## src/rtl/sim_pkg.sv

```systemverilog
// Shared definitions for the query scheduler and the similarity datapath:
// the scheduler FSM state encoding and the width helpers for counts,
// scores, segment indices and class indices.
package sim_pkg;

   typedef enum logic [2:0] {
      ST_IDLE     = 3'd0,
      ST_READ     = 3'd1,
      ST_WAIT_RD  = 3'd2,
      ST_WAIT_SIM = 3'd3,
      ST_CMP      = 3'd4,
      ST_DONE     = 3'd5
   } sim_state_t;

   // Width of an index into n items; a single item still needs one bit.
   function automatic int idx_w(input int n);
      return (n > 1) ? $clog2(n) : 1;
   endfunction

   // Width of a count that can reach n inclusive.
   function automatic int cnt_w(input int n);
      return $clog2(n + 1);
   endfunction

   localparam int LENGTH_SEGMENT_DFLT = 32;
   localparam int NB_OF_SEGMENTS_DFLT = 32;
   localparam int NB_CLASSES_DFLT     = 16;
   localparam int D_DFLT              = LENGTH_SEGMENT_DFLT * NB_OF_SEGMENTS_DFLT;

   localparam int COUNT_W = cnt_w(LENGTH_SEGMENT_DFLT);
   localparam int SCORE_W = cnt_w(D_DFLT);
   localparam int SGMNT_W = idx_w(NB_OF_SEGMENTS_DFLT);
   localparam int CLASS_W = idx_w(NB_CLASSES_DFLT);

endpackage

```

## src/rtl/sim_argmax.sv

```systemverilog
// Running argmax over class scores. On an update strobe the candidate is
// loaded if it is the first class of a query (clr) or strictly beats the
// held best, so ties keep the lower class index.
module sim_argmax #(
   parameter int SCORE_W = 11,
   parameter int CLASS_W = 4
) (
   input  logic               clk,
   input  logic               arst_n_in,
   input  logic               upd,
   input  logic               clr,
   input  logic [SCORE_W-1:0] score,
   input  logic [CLASS_W-1:0] class_idx,
   output logic [SCORE_W-1:0] best_score,
   output logic [CLASS_W-1:0] best_class
);

   logic [SCORE_W-1:0] best_score_reg;
   logic [CLASS_W-1:0] best_class_reg;

   // Capture the candidate when it opens a query or strictly exceeds the best so far.
   always_ff @(posedge clk or negedge arst_n_in) begin
      if (!arst_n_in) begin
         best_score_reg <= '0;
         best_class_reg <= '0;
      end else if (upd && (clr || (score > best_score_reg))) begin
         best_score_reg <= score;
         best_class_reg <= class_idx;
      end
   end

   assign best_score = best_score_reg;
   assign best_class = best_class_reg;

endmodule

```

## src/rtl/sim_query_scheduler.sv

```systemverilog
// Classifies one query hypervector against NB_CLASSES stored classes by
// walking every (class, segment) pair through a single similarity unit,
// accumulating a per-class score and keeping the best class.
module sim_query_scheduler
   import sim_pkg::*;
#(
   parameter int D              = 1024,
   parameter int LENGTH_SEGMENT = 32,
   parameter int NB_OF_SEGMENTS = 32,
   parameter int NB_CLASSES     = 16
) (
   input  logic                                clk,
   input  logic                                arst_n_in,
   input  logic                                start_query,
   output logic                                busy,
   output logic                                rd_en,
   output logic [idx_w(NB_CLASSES)-1:0]        rd_class,
   output logic [idx_w(NB_OF_SEGMENTS)-1:0]    rd_sgmnt,
   input  logic                                rd_valid,
   output logic                                sim_start,
   input  logic                                sim_done,
   input  logic [cnt_w(LENGTH_SEGMENT)-1:0]    sim_count,
   output logic                                done,
   output logic [idx_w(NB_CLASSES)-1:0]        best_class,
   output logic [cnt_w(D)-1:0]                 best_score
);

   localparam int CLS_W = idx_w(NB_CLASSES);
   localparam int SEG_W = idx_w(NB_OF_SEGMENTS);
   localparam int SCR_W = cnt_w(D);
   localparam logic [SEG_W-1:0] LAST_SGMNT = SEG_W'(NB_OF_SEGMENTS - 1);
   localparam logic [CLS_W-1:0] LAST_CLASS = CLS_W'(NB_CLASSES - 1);

   // Reject inconsistent geometry at elaboration.
   generate
      if (D != LENGTH_SEGMENT * NB_OF_SEGMENTS) begin : g_bad_geometry
         $error("sim_query_scheduler: D must equal LENGTH_SEGMENT*NB_OF_SEGMENTS");
      end
      if (NB_CLASSES < 1) begin : g_bad_classes
         $error("sim_query_scheduler: NB_CLASSES must be at least 1");
      end
   endgenerate

   sim_state_t         state_reg, state_next;
   logic [SEG_W-1:0]   sgmnt_reg, sgmnt_next;
   logic [CLS_W-1:0]   class_reg, class_next;
   logic [SCR_W-1:0]   score_reg, score_next;
   logic               argmax_upd;

   // State, counters and score accumulator.
   always_ff @(posedge clk or negedge arst_n_in) begin
      if (!arst_n_in) begin
         state_reg <= ST_IDLE;
         sgmnt_reg <= '0;
         class_reg <= '0;
         score_reg <= '0;
      end else begin
         state_reg <= state_next;
         sgmnt_reg <= sgmnt_next;
         class_reg <= class_next;
         score_reg <= score_next;
      end
   end

   // Next-state, counter updates and handshake outputs.
   always_comb begin
      state_next = state_reg;
      sgmnt_next = sgmnt_reg;
      class_next = class_reg;
      score_next = score_reg;
      busy       = 1'b1;
      rd_en      = 1'b0;
      sim_start  = 1'b0;
      done       = 1'b0;
      argmax_upd = 1'b0;
      case (state_reg)
         ST_IDLE: begin
            busy = 1'b0;
            if (start_query) begin
               sgmnt_next = '0;
               class_next = '0;
               score_next = '0;
               state_next = ST_READ;
            end
         end
         ST_READ: begin
            rd_en      = 1'b1;
            state_next = ST_WAIT_RD;
         end
         ST_WAIT_RD: begin
            if (rd_valid) begin
               sim_start  = 1'b1;
               state_next = ST_WAIT_SIM;
            end
         end
         ST_WAIT_SIM: begin
            if (sim_done) begin
               score_next = score_reg + SCR_W'(sim_count);
               if (sgmnt_reg == LAST_SGMNT) begin
                  state_next = ST_CMP;
               end else begin
                  sgmnt_next = sgmnt_reg + 1'b1;
                  state_next = ST_READ;
               end
            end
         end
         ST_CMP: begin
            argmax_upd = 1'b1;
            if (class_reg == LAST_CLASS) begin
               state_next = ST_DONE;
            end else begin
               class_next = class_reg + 1'b1;
               sgmnt_next = '0;
               score_next = '0;
               state_next = ST_READ;
            end
         end
         ST_DONE: begin
            done       = 1'b1;
            state_next = ST_IDLE;
         end
         default: begin
            busy       = 1'b0;
            state_next = ST_IDLE;
         end
      endcase
   end

   assign rd_class = class_reg;
   assign rd_sgmnt = sgmnt_reg;

   sim_argmax #(
      .SCORE_W (SCR_W),
      .CLASS_W (CLS_W)
   ) u_argmax (
      .clk        (clk),
      .arst_n_in  (arst_n_in),
      .upd        (argmax_upd),
      .clr        (class_reg == '0),
      .score      (score_reg),
      .class_idx  (class_reg),
      .best_score (best_score),
      .best_class (best_class)
   );

endmodule

```

## config.mk

```make
export PLATFORM = ihp-sg13g2
export DESIGN_NAME = sim_query_scheduler
export DESIGN_NICKNAME = d
export VERILOG_FILES = /design/src/rtl/sim_pkg.sv /design/src/rtl/sim_argmax.sv /design/src/rtl/sim_query_scheduler.sv
export SDC_FILE = /design/constraint.sdc
export NUM_CORES = 1
export LEC_CHECK = 0
export BUFFER_PORTS_ARGS = -buffer_cell sg13g2_buf_2
export CORE_MARGIN = 20
export CORE_UTILIZATION = 50
export CTS_BUF_LIST = sg13g2_buf_4 sg13g2_buf_8
export DETAILED_ROUTE_END_ITERATION = 16
export GPL_TIMING_DRIVEN = 0
export PLACE_DENSITY = 0.79
export RECOVER_POWER = 50
export SLEW_MARGIN = 40
export SYNTH_ARGS = -nofsm -noshare
export SYNTH_HDL_FRONTEND = slang
export SYNTH_SLANG_ARGS = --single-unit
```

## constraint.sdc

```tcl
create_clock -name clk -period 1.5 [get_ports clk]
set_input_delay 0.3 -clock clk [delete_from_list [all_inputs] [get_ports clk]]
set_output_delay 0.3 -clock clk [all_outputs]
set_load 0.005 [all_outputs]
```

# After elaboration in Yosys (flattened, before gate mapping)
# Index checks and enable logic that the tools add are counted.
# Widths: inputs -> output; s select.
word_totals:
  n_memories: 0
  romBits: 0
  latchBits: 0
  mem_bits_rw: 0
  out_inout_bits: 28
  elab_cells: 57
  regBits: 38
classes:
  mul: 0
  n_lt_le_gt_ge: 1
  mux: 24
  n_eq_ne: 12
  n_reduce_logical: 11
  add_sub_neg: 3
  shifts: 0
  div: 0
  bitwise_logic: 0
ops:
  columns: ["operator", "n"]
  rows:
  - ["$mux 11", 3]
  - ["$pmux 11 s3", 1]
  - ["$mux 5", 4]
  - ["$mux 3", 5]
  - ["$pmux 3 s5", 1]
  - ["$pmux 5 s3", 1]
  - ["$add 11x6->11", 1]
  - ["$gt 11x11->1", 1]
  - ["$ne 2x2->1 const B", 5]
  - ["$mux 4", 2]
  - ["$pmux 4 s2", 1]
  - ["$eq 3x2->1 const B", 2]
  - ["$eq 3x3->1 const B", 2]
  - ["$mux 1", 6]
  - ["$reduce_and 3->1", 2]
  - ["$add 5x1->5 const B", 1]
  - ["$eq 5x5->1 const B", 1]
  - ["$reduce_and 5->1", 1]
  - ["$reduce_or 5->1", 1]
  - ["$add 4x1->4 const B", 1]
  - ["$eq 4x4->1 const B", 1]
  - ["$logic_not 4->1", 1]
  - ["$reduce_and 4->1", 1]
  - ["$eq 3x1->1 const B", 1]
  - ["other kinds (5)", 5]

# Depth between registers and ports, before layout
# Gate-level depths: netlist of run 1.
depth:
  ltp_word: 4
  depth_mapped: 9
  depth_no_buf: 7

# By module
# Synthesis of run 1 repeated with hierarchy kept, for this count alone.
unflattened:
  cells_unflattened: 326
  area_unflattened_um2: 4730.0
by_module_without_submodules:
  columns: ["module", "n_inst", "cells_per_inst", "area_each_um2"]
  rows:
  - ["sim_query_scheduler", 1, 164, 2454.7]
  - ["sim_argmax", 1, 162, 2275.2]

# Worst setup path before layout of run 1
# Ideal clock, no wire load.
synth_path:
  kind: "reg2reg"
  startpoint: "register score_reg[10]"
  endpoint: "register u_argmax.best_score_reg[0], in the netlist u_argmax.best_score[0]"
  required_time_ns: 1.381
  path_buffers: 1
  setup_slack_ns: 0.087
  path_stages_with_launch: 9
  arrival_time_ns: 1.294
  setup_time_ns: 0.119
  synth_period_minus_slack_ns: 1.413
  cell_sequence: "dfrbpq_1 xnor2_1 nand4_1 nor4_2 inv_2 o21ai_1 nor2_2 buf_8 mux2_1"
synth_between:
  elab_chain_len: 3
synth_rtl:
  columns: ["item", "line", "text"]
  rows:
  - ["start: declaration", "sim_query_scheduler.sv:47", "logic [SCR_W-1:0] score_reg, score_next;"]
  - ["start signal: assignment", "sim_query_scheduler.sv:61", "score_reg <= score_next;"]
  - ["$gt 11x11->1", "sim_argmax.sv:26", "end else if (upd && (clr || (score > best_score_reg))) begin"]
  - ["$logic_or 1x1->1", "sim_argmax.sv:26", null]
  - ["$logic_and 1x1->1", "sim_argmax.sv:26", null]
  - ["end signal: assignment", "sim_argmax.sv:27", "best_score_reg <= score;"]
  - ["end: declaration", "sim_argmax.sv:18", "logic [SCORE_W-1:0] best_score_reg;"]
# No other way between the ends.
# A chain may end at the register's enable or synchronous reset.

# Worst setup path after layout of run 1
layout_path:
  startpoint: "register score_reg[8]"
  endpoint: "register u_argmax.best_score_reg[5], in the netlist u_argmax.best_score[5]"
# Same word-level chain as after synthesis.

==> results_dict.tcl, run 1 <==
set metrics [dict create \
    outcome "complete, no violations" \
    crit_required_ns 1.60 \
    post-route-min-period_ns 1.41 \
    synth_xor_area_share_pct 5.23 \
    drtPass1Iterations 4 \
    synth_area_sq_um 4160 \
    grt_pass1_wl_um 13200 \
    power.density_nw_per_um2 682 \
    wl_per_cell_um 23.1 \
    nWellTaps 0 \
    die_h_um 131 \
    leakage_nw 202 \
    cts_tree "done" \
    synth_simple_gate_area_share_pct 24.2 \
    vias_per_cell 6.14 \
    yosys_warnings 1 \
    stdcell_count 361 \
    final.fill_count 416 \
    num-nets-final 372 \
    root_buffer "buf_4" \
    setup_ws_ns 0.0875 \
    crit_fanout 8 \
    htreeDepth 3 \
    ctsHoldBuffers 0 \
    grt_max_degree 9 \
    dpl.cell_count 326 \
    synth-seq-area-share_pct 44.7 \
    ant_nets 0 \
    core_area_sq_um 7890 \
    mostFrequentLayoutCell "o21ai_1" \
    via_count 2215 \
    grt.total_usage_pct 6.68 \
    holdCritPathClass "in2reg" \
    synth_compound_area_share_pct 16.4 \
    die_area_sq_um 17200 \
    antenna_found_initial 0 \
    final_util_pct 64.2 \
    rows 23 \
    cts_num_sinks 38 \
    ys_types 31 \
    drt_wl_total_um 8360 \
    timing.fmax_mhz 708 \
    muxShareOfSynthArea_pct 4.80 \
    layout_common_cells "48 x o21ai_1, 41 x buf_1, 39 x buf_2, 25 x dfrbpq_1, 19 x inv_1" \
    syn_to_final_growth_pct 21.6 \
    fin_skew_ns 0.00550 \
    timing.max_cap.violations 0 \
    irDropWorstVdd_v 0.00510 \
    holdWs_ns 0.282 \
    timing.final.max_slew_violations 0 \
    diodes 0 \
    drive_gt1_share_pct 22.2 \
    synth-seq-cells 38 \
    hold_viol_final 0 \
    insertion_delay_ns 0.22 \
    pre_cts_ws_ns -0.380 \
    worstPathArrival_ns 1.51 \
    regArea_sq_um 1890 \
    grt_pass1_vias 2056 \
    cts_buffer_depth 2 \
    pin_count 39 \
    endpoint_kind "flop" \
    fanout_violations 0 \
    overflow 0 \
    start_kind "flop" \
    worst-setup-path-type "reg2reg" \
    multi_input_area_sq_um 2130 \
    initial_core_util_pct 52.7 \
    cts_buffers 9 \
    slew_headroom_pct 88.2 \
    synth_comb_area_leader "simple AND/OR/NAND/NOR gates" \
    setup_viol 0 \
    syn_nets 283 \
    die_w_um 131 \
    place.gp.congestion 0.520 \
    drc_errors 0 \
    syn_inst 272 \
    port_buffers 38 \
    clkTransAtPathRegs_ns 0.04 \
    period_share_pct 94.2 \
    dp_hpwl_um 6020 \
    power_mw 3.45 \
    drtIter0Drc 115 \
    syn_avg_cell_area_sq_um 15.3 \
    tightest_slew_ns 0.295 \
]
[report_power, final]
| part | switching (mW) | internal [mW] |
|---|---|---|
| combinational | 0.607 | 0.544 |
| clock | 0.226 | 0.224 |
| sequential | 0.159 | 1.69 |
[cell families (layout without fill, tap and decap cells)]
group	after synthesis	in the layout
xor gates and xnor gates	15	15
muxes	11	11
and+or+nand+nor	109	109
buffers and inverters	28	117
AOI/OAI and AO/OA	71	71
DFF	38	38
[through the flow]
stage	setup TNS, ns	cell area (sq um)
after floorplan	0	4160
after global placement	-1.20	4510
after detailed placement	-3.76	4620
after CTS	0	4860
after global routing	-0.0985	5060
final	0	5060
[final cells by class]
type | count | area share (%)
plain buffers | 9 | 1.72
clock buffers | 9 | 2.58
clock inverters | 2 | 0.215
inverters | 18 | 1.97
multi-input cells | 206 | 42.1
flip-flops and latches | 38 | 37.3
repair buffers | 79 | 14.2
[synthesized netlist by cell type]
cell      count  share of area (%)
buf_1         7                1.2
inv_2         1               0.17
inv_1        17                2.2
or2_2         1               0.26
or3_2         1               0.35
or2_1         4               0.87
mux2_1       11                4.8
a21oi_1      12                2.6
nor4_2        1               0.52
nor3_1        7                1.5
a22oi_1       2               0.52
buf_8         1               0.57
or3_1         1               0.31
nor2_2        2               0.52
and2_1        6                1.3
nor2_1       18                3.1
xnor2_1      11                3.8
nand2b_1     15                3.3
a221oi_1      2               0.70
nand3_1       8                1.7
nor4_1        1               0.26
nor2b_1      11                2.4
nand4_1       6                1.6
nand2_1      17                3.0
a21o_1        7                2.1
and4_1        2               0.70
dfrbpq_1     38                 45
and3_1        8                2.4
buf_2         2               0.44
o21ai_1      48                 10
xor2_1        4                1.4
[worst max-delay path, cell delays in order (launching register included)]
cell,delay (ns)
dfrbpq_2,0.23
nand2b_1,0.12
nand4_1,0.13
buf_2,0.12
a221oi_1,0.16
a21oi_2,0.13
nor2_2,0.09
buf_8,0.09
buf_8,0.08
mux2_1,0.16
[timing repair]
| action | in CTS | in global routing |
|---|---|---|
| pin swaps | 5 | 17 |
| cloned | 0 | 0 |
| gates resized for setup | 11 | 26 |
| setup buffers | 8 | 18 |
| hold endpoints to repair | 0 | 0 |
| endpoints found under the setup margin | 19 | 22 |
[routing by layer]
layer	global-route usage, %	wire (um)
Metal3	9.49	3330
Metal2	18.4	4470
Metal4	0	512
Metal5	0	43
[worst paths after layout]
check	startpoint	end	slack [ns]	cells past startpoint
max in group asynchronous	arst_n_in	u_argmax.best_score[3]	0.68	3
worst max-delay path	score_reg[8]	u_argmax.best_score[5]	0.09	9
worst min-delay path	sim_count[0]	score_reg[0]	0.28	3
worst min register to register	u_argmax.best_class[3]	u_argmax.best_class[3]	0.30	2
worst max register to register	score_reg[8]	u_argmax.best_score[5]	0.09	9
min in group asynchronous	arst_n_in	state_reg[1]	0.47	2
Note: power is estimated with default switching activity, not from simulation.
==> run 2, diff against run 1 <==
CORE_UTILIZATION = 53   (was 50)
PLACE_DENSITY = 0.82   (was 0.79)
==> run 2 against run 1 <==
Sequential share of layout area rose by 0.52 points. Final cell count decreased by 1.4%. Wire length is 4.3% lower. Worst hold slack got worse by 0.011 ns. Clock-buffer cell count unchanged. Register-to-register slack got worse by 0.02 ns. Critical endpoint is now u_argmax.best_score[1].
==> results_dict.tcl, run 2 (synthesis results as in run 1) <==
set metrics [dict create \
    pin_count 39 \
    leakage_nw 172 \
    htreeDepth 3 \
    irDropWorstVdd_v 0.00894 \
    drive_gt1_share_pct 16.9 \
    cts_num_sinks 38 \
    outcome "complete, no violations" \
    reg2reg_depth 10 \
    mostFrequentLayoutCell "buf_1" \
    start_kind "flop" \
    num-nets-final 367 \
    drt_wl_total_um 8000 \
    syn_to_final_growth_pct 19.6 \
    cts_tree "done" \
    port_buffers 38 \
    tightest_slew_ns 0.302 \
    grt_max_degree 9 \
    timing.fmax_mhz 697 \
    vias_per_cell 5.96 \
    layout_common_cells "52 x buf_1, 48 x o21ai_1, 28 x dfrbpq_1, 26 x buf_2, 19 x inv_1" \
    hold_path.startpoint "sim_count[0]" \
    final.setup.tns_ns 0 \
    timing.final.max_slew_violations 0 \
    place.gp.congestion 0.519 \
    worstPathArrival_ns 1.54 \
    grt.total_usage_pct 6.70 \
    period_share_pct 95.6 \
    dpl.cell_count 327 \
    worst-setup-path-type "reg2reg" \
    drtIter0Drc 100 \
    post-route-min-period_ns 1.43 \
    slew_headroom_pct 88.0 \
    fanout_violations 0 \
    drc_errors 0 \
    power.density_nw_per_um2 689 \
    grt_pass1_wl_um 12300 \
    hold_depth 3 \
    setup_ws_ns 0.0658 \
    crit_fanout 8 \
    setup_viol 0 \
    r2r_slack_ns 0.07 \
    dp_hpwl_um 5830 \
    antenna_found_initial 0 \
    min_to "score_reg[0]" \
    ctsHoldBuffers 0 \
    hold_viol_final 0 \
    drtPass1Iterations 4 \
    setup.worst_path.start "score_reg[2]" \
    stdcell_count 356 \
    clkTransAtPathRegs_ns 0.04 \
    initial_core_util_pct 56.6 \
    grt_pass1_vias 2049 \
    holdCritPathClass "in2reg" \
    overflow 0 \
    root_buffer "buf_4" \
    r2r_start "score_reg[2]" \
    pre_cts_ws_ns -0.384 \
    power_mw 3.43 \
    rows 22 \
    wl_per_cell_um 22.5 \
    die_w_um 129 \
    cts_buffers 9 \
    endpoint_kind "flop" \
    regArea_sq_um 1880 \
    rr_endpoint "u_argmax.best_score[1]" \
    nWellTaps 0 \
    die_h_um 129 \
    fin_skew_ns 0.00474 \
    final_util_pct 67.8 \
    multi_input_area_sq_um 2120 \
    crit_required_ns 1.60 \
    cts_buffer_depth 2 \
    final.fill_count 384 \
    diodes 0 \
    core_area_sq_um 7340 \
    ant_nets 0 \
    timing.max_cap.violations 0 \
    insertion_delay_ns 0.22 \
    via_count 2120 \
    die_area_sq_um 16500 \
]
[run 2: cell count changes in the layout (fill, tap and decap cells not counted), moves of 3 or more]
cell	change
buf_1	+11
buf_2	-13
buf_4	-4
dfrbpq_1	+3
dfrbpq_2	-3
[run 2: worst max-delay path by stage]
| stage | endpoint | slack [ns] | depth (start not counted) |
|---|---|---|---|
| after floorplan | u_argmax.best_score[0] | 0.09 | 8 |
| after global placement | u_argmax.best_score[1] | -0.11 | 8 |
| after detailed placement | u_argmax.best_score[1] | -0.38 | 10 |
| after CTS | u_argmax.best_score[1] | 0.004 | 11 |
| after global routing | u_argmax.best_score[1] | -0.03 | 10 |
| final | u_argmax.best_score[1] | 0.07 | 10 |
[run 2: per-stage QoR]
stage / hold WS [ns] / area [sq um]
2_1_floorplan: 0.278 / 4160
3_3_place_gp: 0.280 / 4510
3_5_place_dp: 0.290 / 4630
4_1_cts: 0.265 / 4860
5_1_grt: 0.259 / 4980
6_report: 0.271 / 4980
[run 2: repair_timing]
item                                    4_1_cts  5_1_grt
resized for setup                            10       20
endpoints found under the setup margin       21       20
pin swaps                                     4       11
setup buffers                                 7       12
[run 2: routing by layer]
| layer | share of wire, % | up-vias | routed length, um | GRT usage, % |
|---|---|---|---|---|
| Metal5 | 0 | - | 0 | 0 |
| Metal4 | 2.1 | 0 | 166 | 0 |
| Metal3 | 43 | 44 | 3450 | 10.5 |
| Metal2 | 55 | 944 | 4380 | 17.1 |
| Metal1 | - | 1132 | - | - |
[run 2: critical path, cell delays in order (launching register included)]
cell and delay, ns:
dfrbpq_1 0.17, buf_2 0.09, xnor2_1 0.10, nand4_1 0.17, nor4_2 0.21, inv_2 0.06
o21ai_1 0.15, nor2_2 0.07, buf_8 0.08, buf_8 0.08, mux2_1 0.13
[run 2: report_power, final]
part	switching, mW	internal [mW]
Clock	0.236	0.224
Combinational	0.618	0.520
Sequential	0.145	1.69
[run 2: final cells by class]
| type | instances | share of cell area, % |
|---|---|---|
| plain buffers | 10 | 1.90 |
| inverters | 18 | 2.01 |
| repair buffers | 73 | 12.8 |
| multi-input cells | 206 | 42.7 |
| clock buffers | 9 | 2.62 |
| flip-flops and latches | 38 | 37.8 |
| clock inverters | 2 | 0.219 |
==> run 3, diff against run 2 <==
CORE_MARGIN = 22   (was 20)
CORE_UTILIZATION = 50   (was 53)
PLACE_DENSITY = 0.79   (was 0.82)
==> run 3 against run 2 <==
Final cell count grew 2.5%. Sequential share of layout area down 0.61 points. Clock power shrank 3%. Critical endpoint is now u_argmax.best_score[5]. Largest cell class unchanged.
==> results_dict.tcl, run 3 (synthesis results as in run 1) <==
set metrics [dict create \
    die_h_um 135 \
    outcome "complete, no violations" \
    irDropWorstVdd_v 0.00647 \
    place.gp.congestion 0.520 \
    setup_viol 0 \
    antenna_found_initial 0 \
    drtIter0Drc 112 \
    rows 23 \
    overflow 0 \
    final.fill_count 409 \
    drc_errors 0 \
    post-route-min-period_ns 1.46 \
    crit_fanout 8 \
    grt_max_degree 9 \
    dp_hpwl_um 6030 \
    drive_gt1_share_pct 20.0 \
    die_area_sq_um 18300 \
    grt_pass1_wl_um 12600 \
    ant_nets 0 \
    crit_required_ns 1.60 \
    power.density_nw_per_um2 680 \
    worst-setup-path-type "reg2reg" \
    leakage_nw 205 \
    start_kind "flop" \
    stdcell_count 365 \
    grt_pass1_vias 2105 \
    layout_common_cells "48 x buf_1, 48 x o21ai_1, 39 x buf_2, 28 x dfrbpq_1, 19 x inv_1" \
    wl_per_cell_um 22.6 \
    syn_to_final_growth_pct 21.6 \
    die_w_um 135 \
    pin_count 39 \
    dpl.cell_count 326 \
    hold_viol_final 0 \
    htreeDepth 3 \
    grt.total_usage_pct 6.16 \
    vias_per_cell 5.93 \
    root_buffer "buf_4" \
    initial_core_util_pct 52.7 \
    timing.fmax_mhz 686 \
    period_share_pct 97.2 \
    holdCritPathClass "in2reg" \
    insertion_delay_ns 0.22 \
    via_count 2164 \
    slew_headroom_pct 90.3 \
    worstPathArrival_ns 1.56 \
    place_area_sq_um 4620 \
    final.setup.tns_ns 0 \
    nWellTaps 0 \
    timing.final.max_slew_violations 0 \
    drtPass1Iterations 4 \
    timing.max_cap.violations 0 \
    ctsHoldBuffers 0 \
    final_util_pct 64.1 \
    fanout_violations 0 \
    diodes 0 \
    endpoint_kind "flop" \
    cts_buffers 9 \
    cts_buffer_depth 2 \
    core_area_sq_um 7890 \
    fin_skew_ns 0.00466 \
    num-nets-final 376 \
    port_buffers 38 \
    finish.instance_area_sq_um 5060 \
    cts_tree "done" \
    cts_num_sinks 38 \
    holdWs_ns 0.280 \
    tightest_slew_ns 0.242 \
    clkTransAtPathRegs_ns 0.04 \
    drt_wl_total_um 8240 \
]
## run 3: what timing repair did
item | 4_1_cts | 5_1_grt
gates resized for setup | 9 | 20
pin swaps | 7 | 10
setup endpoints to repair | 19 | 18
setup buffers | 11 | 18
## run 3: final timing paths
path | endpoint | cells after the start | startpoint | slack (ns)
worst max-delay path | u_argmax.best_score[5] | 10 | u_argmax.best_score[9] | 0.04
worst min-delay path | score_reg[0] | 3 | sim_count[0] | 0.28
worst max register to register | u_argmax.best_score[5] | 10 | u_argmax.best_score[9] | 0.04
worst min register to register | u_argmax.best_class[2] | 2 | u_argmax.best_class[2] | 0.30
max in group asynchronous | u_argmax.best_score[3] | 3 | arst_n_in | 0.69
min in group asynchronous | state_reg[1] | 2 | arst_n_in | 0.47
## run 3: metrics by stage
stage | setup WS (ns) | total power, mW
after CTS | 0.0143 | 3.34
final | 0.0419 | 3.44
after global placement | -0.119 | 2.76
after global routing | -0.0326 | 3.64
after floorplan | 0.0870 | 2.50
after detailed placement | -0.402 | 2.85
## run 3: per-layer routing
metal,vias up,GRT usage [%],wire [um]
Metal1,1156,-,-
Metal2,958,16.2,4710
Metal3,50,9.32,3350
Metal4,0,0,187
Metal5,-,0,0
## run 3: report_power, final
part | total [mW] | switching, mW | internal (mW)
combinational | 1.15 | 0.620 | 0.535
clock | 0.444 | 0.221 | 0.224
sequential | 1.84 | 0.153 | 1.69
total | 3.44 | 0.994 | 2.44
## run 3: worst max-delay path: stages, from the launching register on
cell      delay, ns
dfrbpq_2       0.21
xnor2_1        0.13
nand4_1        0.12
buf_2          0.12
nor4_2         0.16
inv_2          0.06
o21ai_1        0.15
nor2_2         0.07
buf_8          0.08
buf_8          0.08
mux2_1         0.13
## run 3: final cells by class
cell class                      count  area, sq um  area share (%)
Inverter                           18         99.8            1.97
Timing Repair Buffer               82          717            14.2
Clock inverter                      2         10.9           0.215
Buffer                             10         94.3            1.87
Sequential cell                    38         1880            37.2
Clock buffer                        9          131            2.58
Multi-Input combinational cell    206         2130            42.0
